### config.mk
export PLATFORM = asap7
export DESIGN_NAME = ov7670_capture_dec
export DESIGN_NICKNAME = d
export VERILOG_FILES = /design/src/rtl/ov7670_pkg.sv /design/src/rtl/ov_in_sync.sv /design/src/rtl/ov7670_capture_dec.sv
export SDC_FILE = /design/constraint.sdc
export NUM_CORES = 1
export LEC_CHECK = 0
export ABC_AREA = 0
export BUFFER_PORTS_ARGS = -buffer_cell BUFx2_ASAP7_75t_R
export CORE_UTILIZATION = 35
export CORNER = TC
export CTS_CLUSTER_SIZE = 16
export DETAILED_ROUTE_END_ITERATION = 16
export REMOVE_ABC_BUFFERS = 1
export SYNTH_ARGS = -nofsm -noshare
export SYNTH_HDL_FRONTEND = slang
export SYNTH_SLANG_ARGS = --single-unit
### constraint.sdc
# times in ps, capacitances in fF
create_clock -name clk -period 515 [get_ports clk]
set_input_delay 51.5 -clock clk [delete_from_list [all_inputs] [get_ports clk]]
set_output_delay 51.5 -clock clk [all_outputs]
set_load 1 [all_outputs]
### src/rtl/ov7670_pkg.sv
// Shared OV7670 definitions for the capture, frame_buffer and vga_display
// blocks.
// Contents:
//   S_SYNC/S_FRAME - capture FSM state encodings
//   RGB565/RGB444  - channel field positions within the 16-bit word
//                    {byte0, byte1}
//   C_*            - default image geometry and decimation constants
package ov7670_pkg;

  localparam logic [0:0] S_SYNC  = 1'b0;  // waiting for vsync fall
  localparam logic [0:0] S_FRAME = 1'b1;  // capturing a frame

  // Channel LSB positions inside {byte0, byte1}.
  localparam int RGB565_R_LSB = 11;  // 5 bits
  localparam int RGB565_G_LSB = 5;   // 6 bits
  localparam int RGB565_B_LSB = 0;   // 5 bits
  localparam int RGB444_R_LSB = 8;   // 4 bits
  localparam int RGB444_G_LSB = 4;   // 4 bits
  localparam int RGB444_B_LSB = 0;   // 4 bits

  // Default geometry shared with frame_buffer and vga_display.
  localparam int C_IMG_COLS    = 80;
  localparam int C_IMG_ROWS    = 60;
  localparam int C_NB_IMG_PXLS = 13;
  localparam int C_DEC_H       = 8;
  localparam int C_DEC_V       = 8;
  localparam int C_NB_BUF_CH   = 4;

  // Decimation wrap counters count 0..15, which covers decimation 1..16.
  localparam int C_NB_DEC_CNT  = 4;

endpackage

### src/rtl/ov_in_sync.sv
// Two-flop synchroniser for the OV7670 input bundle, plus a pclk rising-edge
// detector. pclk and the bus share the same depth, so the byte seen on
// o_bus in the o_pclk_rise cycle is the byte the sensor presented at that
// pclk edge.
// Ports:
//   clk, rst     - system clock, asynchronous active-low reset
//   i_pclk       - camera pixel clock (sampled as data)
//   i_bus        - remaining camera signals, W bits wide
//   o_bus        - synchronised bus
//   o_pclk_rise  - one-clk pulse on a synchronised pclk 0->1 transition
module ov_in_sync #(
  parameter int W = 10
) (
  input  logic         clk,
  input  logic         rst,
  input  logic         i_pclk,
  input  logic [W-1:0] i_bus,
  output logic [W-1:0] o_bus,
  output logic         o_pclk_rise
);

  logic [W:0] r_meta;
  logic [W:0] r_sync;
  logic       r_pclk_d;

  always_ff @(posedge clk or negedge rst) begin
    if (!rst) begin
      r_meta   <= '0;
      r_sync   <= '0;
      r_pclk_d <= 1'b0;
    end else begin
      // NOTE: non-blocking assignments, so each stage takes the previous
      // stage's old value and the chain really is two flops deep.
      r_meta   <= {i_pclk, i_bus};
      r_sync   <= r_meta;
      r_pclk_d <= r_sync[W];
    end
  end

  assign o_bus       = r_sync[W-1:0];
  assign o_pclk_rise = r_sync[W] & ~r_pclk_d;

endmodule

### src/rtl/ov7670_capture_dec.sv
// OV7670 capture with 2-D decimation and RGB565/RGB444 input selection.
// Bytes are assembled into pixels. Every c_dec_h-th pixel of every
// c_dec_v-th line is kept, truncated to the buffer channel widths, and
// written through the frame_buffer write port.
// Optional feature: macro OV_CAP_DBLBUF_EN adds a bank bit as the addr MSB
// and a disp_bank output.
// Ports:
//   clk, rst            - 100 MHz system clock, asynchronous active-low reset
//   pclk, vsync, href   - camera timing; all are sampled, none is a clock
//   data                - camera byte
//   fmt_565             - 1 = RGB565, 0 = xRGB444; latched at frame start
//   addr, dout, we      - frame_buffer write port
//   frame_done          - 1-clk pulse when a full frame has been written
//   frame_short         - 1-clk pulse when vsync rises before the frame is full
//   disp_bank           - (OV_CAP_DBLBUF_EN only) bank the display should read
module ov7670_capture_dec
  import ov7670_pkg::*;
#(
  parameter int c_img_cols     = C_IMG_COLS,
  parameter int c_img_rows     = C_IMG_ROWS,
  parameter int c_nb_img_pxls  = C_NB_IMG_PXLS,
  parameter int c_dec_h        = C_DEC_H,
  parameter int c_dec_v        = C_DEC_V,
  parameter int c_nb_buf_red   = C_NB_BUF_CH,
  parameter int c_nb_buf_green = C_NB_BUF_CH,
  parameter int c_nb_buf_blue  = C_NB_BUF_CH,
  localparam int c_nb_buf      = c_nb_buf_red + c_nb_buf_green + c_nb_buf_blue
) (
  input  logic                     clk,
  input  logic                     rst,
  input  logic                     pclk,
  input  logic                     vsync,
  input  logic                     href,
  input  logic [7:0]               data,
  input  logic                     fmt_565,
`ifdef OV_CAP_DBLBUF_EN
  output logic [c_nb_img_pxls:0]   addr,
`else
  output logic [c_nb_img_pxls-1:0] addr,
`endif
  output logic [c_nb_buf-1:0]      dout,
  output logic                     we,
  output logic                     frame_done,
  output logic                     frame_short
`ifdef OV_CAP_DBLBUF_EN
  ,
  output logic                     disp_bank
`endif
);

  localparam int C_NB_COL = $clog2(c_img_cols + 1);
  localparam int C_NB_ROW = $clog2(c_img_rows + 1);
  localparam logic [C_NB_COL-1:0]      C_COL_END   = C_NB_COL'(c_img_cols);
  localparam logic [C_NB_COL-1:0]      C_COL_LAST  = C_NB_COL'(c_img_cols - 1);
  localparam logic [C_NB_ROW-1:0]      C_ROW_END   = C_NB_ROW'(c_img_rows);
  localparam logic [C_NB_ROW-1:0]      C_ROW_LAST  = C_NB_ROW'(c_img_rows - 1);
  localparam logic [c_nb_img_pxls-1:0] C_ROW_STEP  = c_nb_img_pxls'(c_img_cols);
  localparam logic [C_NB_DEC_CNT-1:0]  C_DEC_H_LST = C_NB_DEC_CNT'(c_dec_h - 1);
  localparam logic [C_NB_DEC_CNT-1:0]  C_DEC_V_LST = C_NB_DEC_CNT'(c_dec_v - 1);

  // Synchronised inputs and edge detection
  logic [7:0] w_data;
  logic       w_href, w_vsync, w_pclk_rise;
  logic       r_href_d, r_vsync_d;

  ov_in_sync #(.W(10)) u_in_sync (
    .clk         (clk),
    .rst         (rst),
    .i_pclk      (pclk),
    .i_bus       ({href, vsync, data}),
    .o_bus       ({w_href, w_vsync, w_data}),
    .o_pclk_rise (w_pclk_rise)
  );

  logic w_href_fall, w_vs_fall, w_vs_rise;
  assign w_href_fall = r_href_d & ~w_href;
  assign w_vs_fall   = r_vsync_d & ~w_vsync;
  assign w_vs_rise   = ~r_vsync_d & w_vsync;

  // Capture state
  logic [0:0]               r_state;
  logic                     r_fmt565, r_byte_ph, r_full;
  logic [7:0]               r_hi;
  logic [C_NB_DEC_CNT-1:0]  r_col_mod, r_line_mod;
  logic [C_NB_COL-1:0]      r_out_col;
  logic [C_NB_ROW-1:0]      r_out_row;
  logic [c_nb_img_pxls-1:0] r_row_base, r_addr;
  logic [c_nb_buf-1:0]      r_dout;
  logic                     r_we, r_frame_done, r_frame_short;

  // A pixel survives only if both decimation phases are zero and it lies
  // inside the output image.
  logic w_col_keep, w_line_keep;
  assign w_col_keep  = (r_col_mod == '0) && (r_out_col < C_COL_END);
  assign w_line_keep = (r_line_mod == '0) && (r_out_row < C_ROW_END);

  // Each channel is left-aligned to its 565 width so that one MSB slice
  // serves both formats.
  logic [15:0] w_pix16;
  logic [4:0]  w_r5, w_b5;
  logic [5:0]  w_g6;
  assign w_pix16 = {r_hi, w_data};
  assign w_r5 = r_fmt565 ? w_pix16[RGB565_R_LSB +: 5] : {w_pix16[RGB444_R_LSB +: 4], 1'b0};
  assign w_g6 = r_fmt565 ? w_pix16[RGB565_G_LSB +: 6] : {w_pix16[RGB444_G_LSB +: 4], 2'b0};
  assign w_b5 = r_fmt565 ? w_pix16[RGB565_B_LSB +: 5] : {w_pix16[RGB444_B_LSB +: 4], 1'b0};

  // The channel LSBs below the stored widths are dropped on purpose.
  logic w_unused;
  assign w_unused = &{1'b0, w_r5, w_g6, w_b5};

  always_ff @(posedge clk or negedge rst) begin
    if (!rst) begin
      r_state       <= S_SYNC;
      r_href_d      <= 1'b0;
      r_vsync_d     <= 1'b0;
      r_fmt565      <= 1'b0;
      r_byte_ph     <= 1'b0;
      r_full        <= 1'b0;
      r_hi          <= '0;
      r_col_mod     <= '0;
      r_line_mod    <= '0;
      r_out_col     <= '0;
      r_out_row     <= '0;
      r_row_base    <= '0;
      r_addr        <= '0;
      r_dout        <= '0;
      r_we          <= 1'b0;
      r_frame_done  <= 1'b0;
      r_frame_short <= 1'b0;
    end else begin
      r_we          <= 1'b0;
      r_frame_done  <= 1'b0;
      r_frame_short <= 1'b0;
      r_href_d      <= w_href;
      r_vsync_d     <= w_vsync;

      if (r_state == S_SYNC) begin
        if (w_vs_fall) begin
          r_state    <= S_FRAME;
          r_fmt565   <= fmt_565;
          r_byte_ph  <= 1'b0;
          r_full     <= 1'b0;
          r_col_mod  <= '0;
          r_line_mod <= '0;
          r_out_col  <= '0;
          r_out_row  <= '0;
          r_row_base <= '0;
        end
      end else if (w_vs_rise) begin
        r_state       <= S_SYNC;
        r_frame_done  <= r_full;
        r_frame_short <= ~r_full;
      end else if (w_href_fall) begin
        // End of line: an odd trailing byte is discarded with the byte phase.
        r_byte_ph  <= 1'b0;
        r_col_mod  <= '0;
        r_out_col  <= '0;
        r_line_mod <= (r_line_mod == C_DEC_V_LST) ? '0 : r_line_mod + 1'b1;
        if (w_line_keep) begin
          r_out_row  <= r_out_row + 1'b1;
          r_row_base <= r_row_base + C_ROW_STEP;
        end
      end else if (w_pclk_rise && w_href) begin
        if (!r_byte_ph) begin
          r_hi      <= w_data;
          r_byte_ph <= 1'b1;
        end else begin
          r_byte_ph <= 1'b0;
          r_col_mod <= (r_col_mod == C_DEC_H_LST) ? '0 : r_col_mod + 1'b1;
          if (w_col_keep) r_out_col <= r_out_col + 1'b1;
          if (w_col_keep && w_line_keep) begin
            r_we   <= 1'b1;
            r_addr <= r_row_base + c_nb_img_pxls'(r_out_col);
            r_dout <= {w_r5[4 -: c_nb_buf_red], w_g6[5 -: c_nb_buf_green],
                       w_b5[4 -: c_nb_buf_blue]};
            if (r_out_col == C_COL_LAST && r_out_row == C_ROW_LAST) r_full <= 1'b1;
          end
        end
      end
    end
  end

  assign dout        = r_dout;
  assign we          = r_we;
  assign frame_done  = r_frame_done;
  assign frame_short = r_frame_short;

`ifdef OV_CAP_DBLBUF_EN
  // The bank advances only after a complete frame, so a short frame is
  // rewritten into the same bank and the display never sees it.
  logic r_bank;
  always_ff @(posedge clk or negedge rst) begin
    if (!rst) r_bank <= 1'b0;
    else if (r_state == S_FRAME && w_vs_rise && r_full) r_bank <= ~r_bank;
  end
  assign addr      = {r_bank, r_addr};
  assign disp_bank = ~r_bank;
`else
  assign addr = r_addr;
`endif

endmodule
**After elaboration in Yosys (flattened, before gate mapping)**

Cells that the tools add are included.

- Register bits after elaboration: 99
- Latch bits: 0
- Bits in writable memories: 0
- ROM bits: 0
- Bits of input ports: 14
- Output and inout bits: 28
- Logic and storage cells: 130
- Memories kept: 0

- $add $sub $neg: 6
- Multiply operators: 0
- Divide/modulo/power cells: 0
- Magnitude comparators: 2
- Equality and inequality tests: 15
- Shift-type cells: 0
- Multiplexer cells: 57
- Bitwise operators: 13
- Reduce and logical (&&, ||, !) cells: 17

Operator list:

| operator | count |
|---|---|
| 13-bit 2-to-1 mux | 5 |
| 7-bit 2-to-1 mux | 7 |
| 4-bit 2-to-1 mux | 11 |
| 6-bit 2-to-1 mux | 6 |
| 1-bit 2-to-1 mux | 26 |
| 13-bit by 7-bit adder with 13-bit output | 1 |
| 13-bit by 7-bit adder with 13-bit output, second input constant | 1 |
| 5-bit 2-to-1 mux | 2 |
| 2-bit by 1-bit != test with 1-bit output, second input constant | 5 |
| 5-bit AND reduction | 2 |
| 3-bit by 2-bit != test with 1-bit output, second input constant | 3 |
| 1-bit NOT | 9 |
| 4-bit by 1-bit adder with 4-bit output, second input constant | 2 |
| 4-bit by 3-bit == test with 1-bit output, second input constant | 2 |
| 4-bit zero test | 2 |
| 4-bit AND reduction | 2 |
| 7-bit by 1-bit adder with 7-bit output, second input constant | 1 |
| 7-bit == test, second input constant | 1 |
| 7-bit less-than comparator, second input constant | 1 |
| 7-bit AND reduction | 1 |
| 6-bit by 1-bit adder with 6-bit output, second input constant | 1 |
| 6-bit == test, second input constant | 1 |
| 6-bit less-than comparator, second input constant | 1 |
| 2-bit != test, second input constant | 3 |
| other kinds (6) | 14 |

**Longest topological paths before layout**

Gate-level depths: netlist of the first run.

- Depth after elaboration: 9
- Mapped depth: 8
- Mapped depth without buffers: 6

**Cells and area by module**

From an unflattened synthesis of the first run, not the netlist that was laid out.

- Cells, all modules: 426
- Area, all modules: 65.450 um^2

By module, submodules not included:

| module | times used | cells each | area an instance (um^2) | sequential area each (um^2) |
|---|---|---|---|---|
| ov7670_capture_dec | 1 | 369 | 54.806 | 27.294 |
| ov_in_sync | 1 | 57 | 10.643 | 8.719 |

**Worst setup path before layout of the first run**

OpenSTA, ideal clock, no wires.

- Path type: flip-flop to flip-flop
- Start point: reg r_line_mod[0]
- End point: reg r_addr[8] (netlist: addr[8])
- Setup time: 18.8 ps
- Arrival: 261.2 ps
- Data required time: 496.2 ps
- Slack: 235.0 ps
- Cell stages (with the launch flop): 8
- Buffers on the path: 2
- Period minus slack after synthesis: 280.0 ps
- Cell sequence: DFFASRHQNx1 > AND4x1 > NAND2x1 > OR4x1 > BUFx3 > BUFx3 > NAND2x1 > OA21x2

- Cells in the longest elaborated chain, start to end: 4

RTL lines:

| what | line | text |
|---|---|---|
| start: declaration | ov7670_capture_dec.sv:84 | `logic [C_NB_DEC_CNT-1:0] r_col_mod, r_line_mod;` |
| start signal: assignment | ov7670_capture_dec.sv:158 | `r_line_mod <= (r_line_mod == C_DEC_V_LST) ? '0 : r_line_mod + 1'b1;` |
| 4-bit zero test | ov7670_capture_dec.sv:95 | `assign w_line_keep = (r_line_mod == '0) && (r_out_row < C_ROW_END);` |
| 1-bit logical AND | ov7670_capture_dec.sv:95 |  |
| 1-bit logical AND | ov7670_capture_dec.sv:171 | `if (w_col_keep && w_line_keep) begin` |
| 6-bit AND reduction (no line) | - |  |
| end signal: assignment | ov7670_capture_dec.sv:173 | `r_addr <= r_row_base + c_nb_img_pxls'(r_out_col);` |
| end: declaration | ov7670_capture_dec.sv:87 | `logic [c_nb_img_pxls-1:0] r_row_base, r_addr;` |

No other way between the ends.
A chain may end at the register's enable or synchronous reset.

**Worst setup path in the final report of the first run**

- Start point: reg r_state
- End point: reg r_out_row[5]

- Cells in the longest elaborated chain, start to end: 2
- Elaborated cells on any way between the ends: 6
- Those cells by class: eq/ne: 3; mux: 1; reduce/logical: 2

RTL lines:

| what | line | text |
|---|---|---|
| start: declaration | ov7670_capture_dec.sv:81 | `logic [0:0] r_state;` |
| start signal: assignment | ov7670_capture_dec.sv:113 | `r_state <= S_SYNC;` |
| start signal: assignment | ov7670_capture_dec.sv:139 | `r_state <= S_FRAME;` |
| start signal: assignment | ov7670_capture_dec.sv:150 | `r_state <= S_SYNC;` |
| 2-bit by 1-bit != test with 1-bit output (no line), or another cell as far along | - |  |
| 4-bit AND reduction (no line) | - |  |
| end signal: assignment | ov7670_capture_dec.sv:160 | `r_out_row <= r_out_row + 1'b1;` |
| end: declaration | ov7670_capture_dec.sv:86 | `logic [C_NB_ROW-1:0] r_out_row;` |

Parallel ways exist; a longest one is shown, timed or not.

==> results of run 1 <==
## power groups by stage
stage / sequential, µW / combinational (µW) / clock, µW
6_report: 236 / 132 / 124
5_1_grt: 238 / 140 / 134
4_1_cts: 236 / 133 / 127
3_5_place_dp: 241 / 129 / 0
3_3_place_gp: 241 / 128 / 0
2_1_floorplan: 237 / 102 / 0
## area by class of cell
| cell class | instances | area [µm²] | share of cell area, % |
|---|---|---|---|
| Sequential cell | 95 | 36.0 | 45.7 |
| Multi-Input combinational cell | 248 | 25.7 | 32.6 |
| Clock buffer | 11 | 1.17 | 1.48 |
| Timing Repair Buffer | 66 | 4.86 | 6.16 |
| Tap cell | 100 | 2.92 | 3.70 |
| Inverter | 80 | 3.54 | 4.49 |
| Tie cell | 95 | 4.16 | 5.27 |
| Clock inverter | 5 | 0.510 | 0.647 |
## layer usage
layer | wire, µm | track usage, %
M6 | 0 | 0
M7 | 0 | 0
M2 | 453 | 13.5
M4 | 93 | 1.84
M3 | 575 | 11.5
M5 | 38 | 2.15
## synth_stat cells, types with 2 or more instances
library cell | instances | share of area [%]
OR4x1 | 10 | 1.5
OR5x1 | 4 | 0.70
AND4x1 | 5 | 0.76
AND2x2 | 10 | 1.3
OA31x2 | 2 | 0.65
AO31x2 | 4 | 1.4
AO21x1 | 34 | 4.4
BUFx2 | 10 | 1.1
DFFASRHQNx1 | 95 | 54
BUFx3 | 5 | 0.65
INVx2 | 3 | 0.26
AND5x1 | 2 | 0.35
OR2x2 | 5 | 0.65
OA21x2 | 39 | 5.9
OAI22x1 | 2 | 0.44
XNOR2x2 | 10 | 2.4
OAI21x1 | 7 | 1.2
XOR2x2 | 2 | 0.48
OR3x1 | 13 | 1.7
OR4x2 | 2 | 0.35
NOR2x1 | 10 | 1.3
NAND2x1 | 47 | 6.1
INVx1 | 77 | 5.0
OA211x2 | 9 | 1.6
AOI21x1 | 7 | 1.2
BUFx6f | 4 | 0.87
AND3x1 | 18 | 2.3
## state kept, by name (all words and copies together), names as in the netlist, 4 cells and up
signal	count
r_hi	8
r_out_row	6
dout	12
u_in_sync.r_meta	11
r_col_mod	4
r_row_base	9
u_in_sync.r_sync	11
r_line_mod	4
addr	13
r_out_col	7
## worst max-delay path, cell delays in order (launching register included)
cell and delay (ps):
DFFASRHQNx1 96, INVx1 49, OR3x1 65, OA31x2 66, OR3x1 42, AOI21x1 14
## path summary, 6_finish.rpt
check,start,to,slack [ps],cells after the start
worst min-delay path,rst,u_in_sync.r_meta[1],9,1
worst max-delay path,r_state,r_out_row[5],164,5
max in group asynchronous,rst,u_in_sync.r_sync[4],374,2
min in group clk,data[0],u_in_sync.r_meta[0],14,3
worst max register to register,r_state,r_out_row[5],164,5
worst min register to register,u_in_sync.r_meta[9],u_in_sync.r_sync[9],45,1
## through the flow
step	setup slack, ps	total power [µW]	hold slack, ps	util, %
global placement	173	369	47.0	40.6
CTS	167	496	11.1	42.4
detailed placement	164	371	46.9	40.6
finish	164	492	9.48	42.4
floorplan	179	338	30.3	-
global route	154	512	7.67	42.4
## cells by family after synthesis
family,synth area share [%]
adder cells (fa/ha/maj),0.196
XOR/XNOR,2.87
buffers and inverters,7.90
AO/OA/AOI/OAI,18.1
other,0.0653
AND/OR/NAND/NOR,17.1
flip-flops,53.7
## repair_timing
action,4_1_cts,5_1_grt
setup buffers,0,0
hold buffers,23,0
endpoints found under the hold margin,12,0
==> impl_metrics.py, run 1 <==
metrics = {
    "die": {
        "initial_core_util_pct": 36.1,
        "row_cnt": 50,
        "die_w_um": 15.8,
        "core_um2": 186,
        "ios": 42,
        "dieHeight_um": 15.8,
        "fp.dieArea_um2": 251,
    },
    "sta": {
        "finalSetupViolCount": 0,
        "grt_setup_unrepaired": "false",
        "period_needed_ps": 351,
        "tightestPinTransition_ps": 197,
        "final_hold_viol_count": 0,
        "post_route_skew_ps": 4.48,
        "final_min_period_over_clock_period_pct": 68.2,
        "max_clock_freq_ghz": 2.85,
        "timing.final.max_slew_violations": 0,
        "slew_headroom_pct": 38.5,
        "final.setup.tns_ps": 0,
    },
    "power_and_ir_drop": {
        "internal_power_uw": 315,
        "power_switching_uw": 176,
        "seq_power_share_pct": 47.9,
        "power.clock.fraction_pct": 25.3,
        "static_leak_uw": 0.0520,
        "ir_drop_worst_vdd_v": 0.00168,
        "power.share.combinational_pct": 26.8,
        "power.share.switching_pct": 35.9,
        "power-per-cell-area_nw_per_um2": 6240,
    },
    "logic_synthesis": {
        "yosysWarningCount": 1,
        "synth.cell_area_um2": 67.0,
        "ys_seq_area_share_pct": 53.7,
        "post_synth.cell_area_avg_um2": 0.151,
        "synth.distinct_cells": 34,
        "postSynth.asyncResetShare_pct": 100,
        "postSynthRegisterBits": 95,
        "mapped_cells": 443,
        "yosys_most_used_dff": "DFFASRHQNx1",
    },
    "clock_tree": {
        "ctsHtreeMaxLevel": 3,
        "cts_repair_resize_count": 0,
        "cts_tree": "built",
        "ctsLongestPathBuffers": 2,
        "cts.reportedPaths.clkPinSlew_ps": 29,
        "clk_sinks": 95,
        "root_buffer": "BUFx4",
        "cts-buffers-inserted": 9,
        "worst_skew_pair.late_latency_ps": 67,
    },
    "place": {
        "postPlaceCellArea_um2": 75.5,
        "place.detailed.instances": 661,
        "globalplace.congestion": 0.541,
        "dp.final_hpwl_um": 845,
        "io_buffer_count": 41,
    },
    "detailed_routing": {
        "postRouteWirelength_um": 1160,
        "drt_pass1_iterations": 2,
        "detailedRoute.firstIterationViolations": 80,
        "number_of_remaining_drc_errors": 0,
        "wl_per_cell_um": 1.66,
        "vias": 4294,
        "detail_route.vias_per_cell": 6.13,
        "ant_nets": 0,
    },
    "worst_setup_path": {
        "end_kind": "flip-flop",
        "timing.critical_path.arrival_ps": 402,
        "worst-setup-path-type": "reg2reg",
        "worstPathRequired_ps": 565,
        "worstPathMaxFanout": 13,
        "critPathLaunchType": "flip-flop",
    },
    "cells_and_area": {
        "fillCellCount": 944,
        "area.growth.synth_to_final_pct": 17.6,
        "post_layout_nonfiller_instances": 700,
        "layout_common_cells": "DFFASRHQNx1 (95), TIEHIx1 (95), INVx1 (77)",
        "layout-drive-gt1-share_pct": 28.5,
        "final_design_area_no_fill_um2": 78.8,
        "antenna_cells": 0,
        "nNetsFinal": 609,
    },
    "global_routing": {
        "pin_count_of_the_biggest_net_entering_global_routing": 63,
        "grt.overflow.total": 0,
        "grt_usage_pct": 5.92,
        "global_route_wire_length_before_repair_um": 1910,
        "first_global_vias": 4019,
    },
    "run": {
        "drv.max_cap_violation_count": 0,
    },
    "min_path": {
        "hold_class": "in2async",
    },
    "run_status": {
        "run_status": "finished clean",
    },
}
No activity file was read; power rests on OpenSTA's default activity.
==> inputs of run 2 (changes only) <==
Clock period 515 ps to 360 ps, I/O delays scaled along.
==> run 2 against run 1 <==
  * Flip-flop and latch count unchanged
  * Via count up 3.2%
  * First-iteration DRC count up 25%
  * Sequential share of layout area down 1.6 points
  * Register-to-register slack worse by 110 ps
  * Clock power up 51%
  * Maximum frequency up 14%
  * Critical endpoint is now dout[1]
  * Highest routed layer unchanged
==> impl_metrics.py, run 2 (synthesis results as in run 1) <==
metrics = {
    "min_path": {
        "hold_class": "in2async",
    },
    "power_and_ir_drop": {
        "power.share.switching_pct": 37.3,
        "power.share.combinational_pct": 28.1,
        "power_switching_uw": 269,
        "p_total_uw": 720,
        "seq_power_share_pct": 45.9,
        "ir_drop_worst_vdd_v": 0.00267,
        "internal_power_uw": 451,
        "static_leak_uw": 0.0552,
        "power-per-cell-area_nw_per_um2": 8800,
        "power.clock.fraction_pct": 26.0,
    },
    "global_routing": {
        "global_route_wire_length_before_repair_um": 1960,
        "pin_count_of_the_biggest_net_entering_global_routing": 53,
        "grt.overflow.total": 0,
        "first_global_vias": 4077,
        "grt_usage_pct": 6.14,
    },
    "sta": {
        "post_route_skew_ps": 6.44,
        "grt_setup_unrepaired": "false",
        "final.setup.tns_ps": 0,
        "max_clock_freq_ghz": 3.23,
        "final_hold_viol_count": 0,
        "tightestPinTransition_ps": 131,
        "timing.final.max_slew_violations": 0,
        "period_needed_ps": 310,
        "finalSetupViolCount": 0,
        "slew_headroom_pct": 58.9,
        "final_min_period_over_clock_period_pct": 86.0,
    },
    "cells_and_area": {
        "antenna_cells": 0,
        "largest_register_ff_count": 13,
        "layout_common_cells": "DFFASRHQNx1 (95), TIEHIx1 (95), BUFx2 (78)",
        "area.growth.synth_to_final_pct": 22.0,
        "nNetsFinal": 633,
        "layout-drive-gt1-share_pct": 31.3,
        "final_design_area_no_fill_um2": 81.8,
        "core_utilization_of_the_finished_layout_pct": 44.0,
    },
    "detailed_routing": {
        "m3RoutedLength_um": 570,
        "routedLengthm2_um": 496,
        "detailedRoute.firstIterationViolations": 100,
        "ant_nets": 0,
        "detailroute.wirelength.m4_um": 74,
        "highest_layer": "M5",
        "vias": 4430,
        "drt_pass1_iterations": 3,
        "number_of_remaining_drc_errors": 0,
        "wl_per_cell_um": 1.63,
        "postRouteWirelength_um": 1180,
        "detail_route.vias_per_cell": 6.12,
    },
    "worst_setup_path": {
        "timing.critical_path.arrival_ps": 362,
        "worstPathMaxFanout": 14,
        "critical-path-slowest-cell": "DFFASRHQNx1",
        "worst_path_max_stage_delay_ps": 76,
        "end_kind": "flip-flop",
        "worst-setup-path-type": "reg2reg",
        "critical-path-top-delay-family": "simple AND/OR/NAND/NOR gates",
        "cp_cell_sequence": "OR4x1 -> NAND2x1 -> OR4x1 -> BUFx6f -> AO21x1 -> OA21x2",
        "critical-path-top-cell-by-count": "OR4x1",
        "bufs_and_invs_on_worst_path": 1,
        "worstPathRequired_ps": 412,
        "critPathLaunchType": "flip-flop",
    },
    "die": {
        "row_cnt": 50,
        "core_um2": 186,
        "die_w_um": 15.8,
        "initial_core_util_pct": 36.1,
        "fp.dieArea_um2": 251,
        "dieHeight_um": 15.8,
        "ios": 42,
    },
    "clock_tree": {
        "worst_skew_pair.late_latency_ps": 70,
        "hold_buffers": 38,
        "cts_tree": "built",
        "clk_sinks": 95,
        "cts_repair_resize_count": 0,
        "cts.reportedPaths.clkPinSlew_ps": 32,
        "cts_post_setup_buffers_inserted": 0,
        "root_buffer": "BUFx4",
        "cts-buffers-inserted": 9,
        "ctsHtreeMaxLevel": 3,
        "ctsLongestPathBuffers": 2,
    },
    "run": {
        "drv.max_cap_violation_count": 0,
    },
    "place": {
        "dp.final_hpwl_um": 852,
        "postPlaceCellArea_um2": 76.4,
        "io_buffer_count": 41,
        "globalplace.congestion": 0.540,
    },
    "run_status": {
        "run_status": "finished clean",
    },
}
[run 2: per-stage QoR]
stage	cells	setup slack [ps]	hold slack (ps)
after global routing	724	38.3	0.0106
after detailed placement	670	51.3	41.5
after floorplan	518	24.3	14.8
after CTS	724	50.7	1.37
final	724	50.4	2.57
after global placement	670	54.6	41.4
[run 2: path summary, 6_finish.rpt]
path / start / endpoint / slack, ps / cells past startpoint
max reg2reg: r_out_row[4] / dout[1] / 50 / 6
min in group clk: data[7] / u_in_sync.r_meta[7] / 10 / 4
max: r_out_row[4] / dout[1] / 50 / 6
min reg2reg: u_in_sync.r_meta[4] / u_in_sync.r_sync[4] / 39 / 1
min: rst / r_col_mod[1] / 3 / 3
max in group asynchronous: rst / r_row_base[7] / 268 / 4
[run 2: metal layers]
metal / up-vias / global-route usage [%]
M1: 1707 / -
M2: 2515 / 14.3
M3: 174 / 11.9
M4: 34 / 1.72
M5: 0 / 2.20
M6: 0 / 0
M7: - / 0
[run 2: final cells by class]
type / instances / area [µm²]
clock inverter: 7 / 1.65
timing repair buffer: 90 / 6.91
sequential: 95 / 36.0
tap: 100 / 2.92
fill: 955 / 104
clock buffer: 9 / 0.919
inverter: 80 / 3.54
tie: 95 / 4.16
multi-input combinational: 248 / 25.7
[run 2: power groups by stage]
stage	Clock, µW	Sequential (µW)	Combinational, µW
after global placement	0	338	195
after detailed placement	0	338	197
after global routing	201	334	215
final	187	330	202
after floorplan	0	338	145
after CTS	192	330	204
[run 2: worst reg2reg max path, stage delays in order (launching register included)]
cell	delay, ps
DFFASRHQNx1	76
OR4x1	48
NAND2x1	28
OR4x1	58
BUFx6f	39
AO21x1	23
OA21x2	21
==> inputs of run 3 (changes only) <==
Settings changed: MAX_ROUTING_LAYER set to M5.
==> run 3 against run 2 <==
  * Die area is the same
  * Maximum frequency grew 0.45%
  * First-iteration DRC count grew 1.0%
  * Clock skew grew 0.93 ps
  * Flip-flop and latch count is the same
  * Critical path type unchanged
  * Combinational power is essentially flat
  * Critical endpoint is now addr[0]
  * Final cell count is the same
  * Register-to-register slack is essentially flat
  * Count of clock-buffer cells in the layout is the same
  * Via count shrank 0.84%
  * Critical path depth is the same
==> impl_metrics.py, run 3 (synthesis results as in run 1) <==
metrics = {
    "clock_tree": {
        "ctsLongestPathBuffers": 2,
        "cts.reportedPaths.clkPinSlew_ps": 32,
        "cts_repair_resize_count": 0,
        "cts_post_setup_buffers_inserted": 0,
        "clk_sinks": 95,
        "cts-buffers-inserted": 9,
        "hold_buffers": 38,
        "worst_skew_pair.late_latency_ps": 71,
        "ctsHtreeMaxLevel": 3,
        "root_buffer": "BUFx4",
        "cts_tree": "built",
    },
    "place": {
        "dp.final_hpwl_um": 851,
        "globalplace.congestion": 0.597,
        "dpl_worst_slack_ps": 51.9,
        "io_buffer_count": 41,
        "place.detailed.instances": 670,
        "postPlaceCellArea_um2": 76.4,
    },
    "die": {
        "dieHeight_um": 15.8,
        "row_cnt": 50,
        "initial_core_util_pct": 36.1,
        "die_w_um": 15.8,
        "core_um2": 186,
        "fp.dieArea_um2": 251,
        "ios": 42,
    },
    "worst_setup_path": {
        "end_kind": "flip-flop",
        "timing.critical_path.arrival_ps": 360,
        "startpoint_of_the_most_critical_register_to_register_path": "r_line_mod[0]",
        "worst_setup_path_startpoint": "r_line_mod[0]",
        "worstPathRequired_ps": 412,
        "worst-setup-path-type": "reg2reg",
        "worstPathMaxFanout": 14,
        "r2r.worst_path.cells": 6,
        "critPathLaunchType": "flip-flop",
    },
    "cells_and_area": {
        "multi_input_comb_area_um2": 25.7,
        "largest_register_ff_count": 13,
        "area.growth.synth_to_final_pct": 21.8,
        "fillCellCount": 940,
        "layout_common_cells": "DFFASRHQNx1 (95), TIEHIx1 (95), BUFx2 (78)",
        "final_design_area_no_fill_um2": 81.6,
        "seq_area_um2": 36.0,
        "antenna_cells": 0,
        "post_layout_nonfiller_instances": 724,
        "layout-drive-gt1-share_pct": 31.3,
        "nNetsFinal": 633,
    },
    "global_routing": {
        "global_route_wire_length_before_repair_um": 1940,
        "first_global_vias": 4137,
        "pin_count_of_the_biggest_net_entering_global_routing": 53,
        "grt.overflow.total": 0,
        "grt_usage_pct": 7.94,
    },
    "detailed_routing": {
        "detailedRoute.firstIterationViolations": 101,
        "number_of_remaining_drc_errors": 0,
        "detailroute.wirelength.m4_um": 69,
        "drt_pass1_iterations": 3,
        "vias": 4393,
        "m3RoutedLength_um": 585,
        "ant_nets": 0,
        "routedLengthm2_um": 481,
        "detail_route.vias_per_cell": 6.07,
        "postRouteWirelength_um": 1180,
        "wl_per_cell_um": 1.63,
    },
    "sta": {
        "grt_setup_unrepaired": "false",
        "final.setup.tns_ps": 0,
        "tightestPinTransition_ps": 130,
        "timing.final.max_slew_violations": 0,
        "period_needed_ps": 308,
        "final_min_period_over_clock_period_pct": 85.6,
        "slew_headroom_pct": 59.3,
        "final_hold_viol_count": 0,
        "finalSetupViolCount": 0,
        "postLayoutSetupSlackWorst_ps": 51.8,
        "max_clock_freq_ghz": 3.24,
        "post_route_skew_ps": 7.37,
    },
    "run_status": {
        "run_status": "finished clean",
    },
    "power_and_ir_drop": {
        "power-per-cell-area_nw_per_um2": 8830,
        "ir_drop_worst_vdd_v": 0.00245,
        "p_total_uw": 721,
        "static_leak_uw": 0.0552,
    },
    "run": {
        "drv.max_cap_violation_count": 0,
    },
    "min_path": {
        "hold_class": "in2async",
    },
}
-- run 3: layout make-up --
cell class | instances | area share (%)
clock inverter | 7 | 1.84
sequential | 95 | 44.1
inverter | 80 | 4.34
multi-input combinational | 248 | 31.5
clock buffer | 9 | 1.13
tap | 100 | 3.57
tie | 95 | 5.09
timing repair buffer | 90 | 8.47
-- run 3: through the flow --
| step | hold slack (ps) | utilization [%] |
|---|---|---|
| 2_1_floorplan | 14.8 | - |
| 3_3_place_gp | 41.4 | 41.1 |
| 3_5_place_dp | 41.5 | 41.1 |
| 4_1_cts | 7.02 | 43.9 |
| 5_1_grt | 4.18 | 43.9 |
| 6_report | 7.28 | 43.9 |
-- run 3: per-layer routing --
layer | part of all wire (%) | track usage (%) | up-vias
M1 | - | - | 1707
M4 | 5.9 | 1.40 | 39
M2 | 41 | 13.9 | 2476
M3 | 50 | 12.1 | 171
M6 | 0 | - | 0
M5 | 3.6 | 2.51 | 0
M7 | 0 | - | -
-- run 3: worst max-delay path: stages, from the launching register on --
cell and delay (ps):
DFFASRHQNx1 79, AND4x1 41, NAND2x1 22, OR4x1 72, BUFx6f 40, NAND2x1 14
OA21x2 23
-- run 3: path summary, 6_finish.rpt --
path | slack [ps] | end
max | 52 | addr[0]
min | 7 | u_in_sync.r_meta[10]
max reg2reg | 52 | addr[0]
min reg2reg | 37 | u_in_sync.r_sync[4]
max in group asynchronous | 258 | addr[8]
min in group clk | 8 | u_in_sync.r_meta[0]
-- run 3: power breakdown --
group          total, µW  internal, µW  switching [µW]
logic                202           103            99.9
registers            330           287            42.7
clock network        188          61.2             127
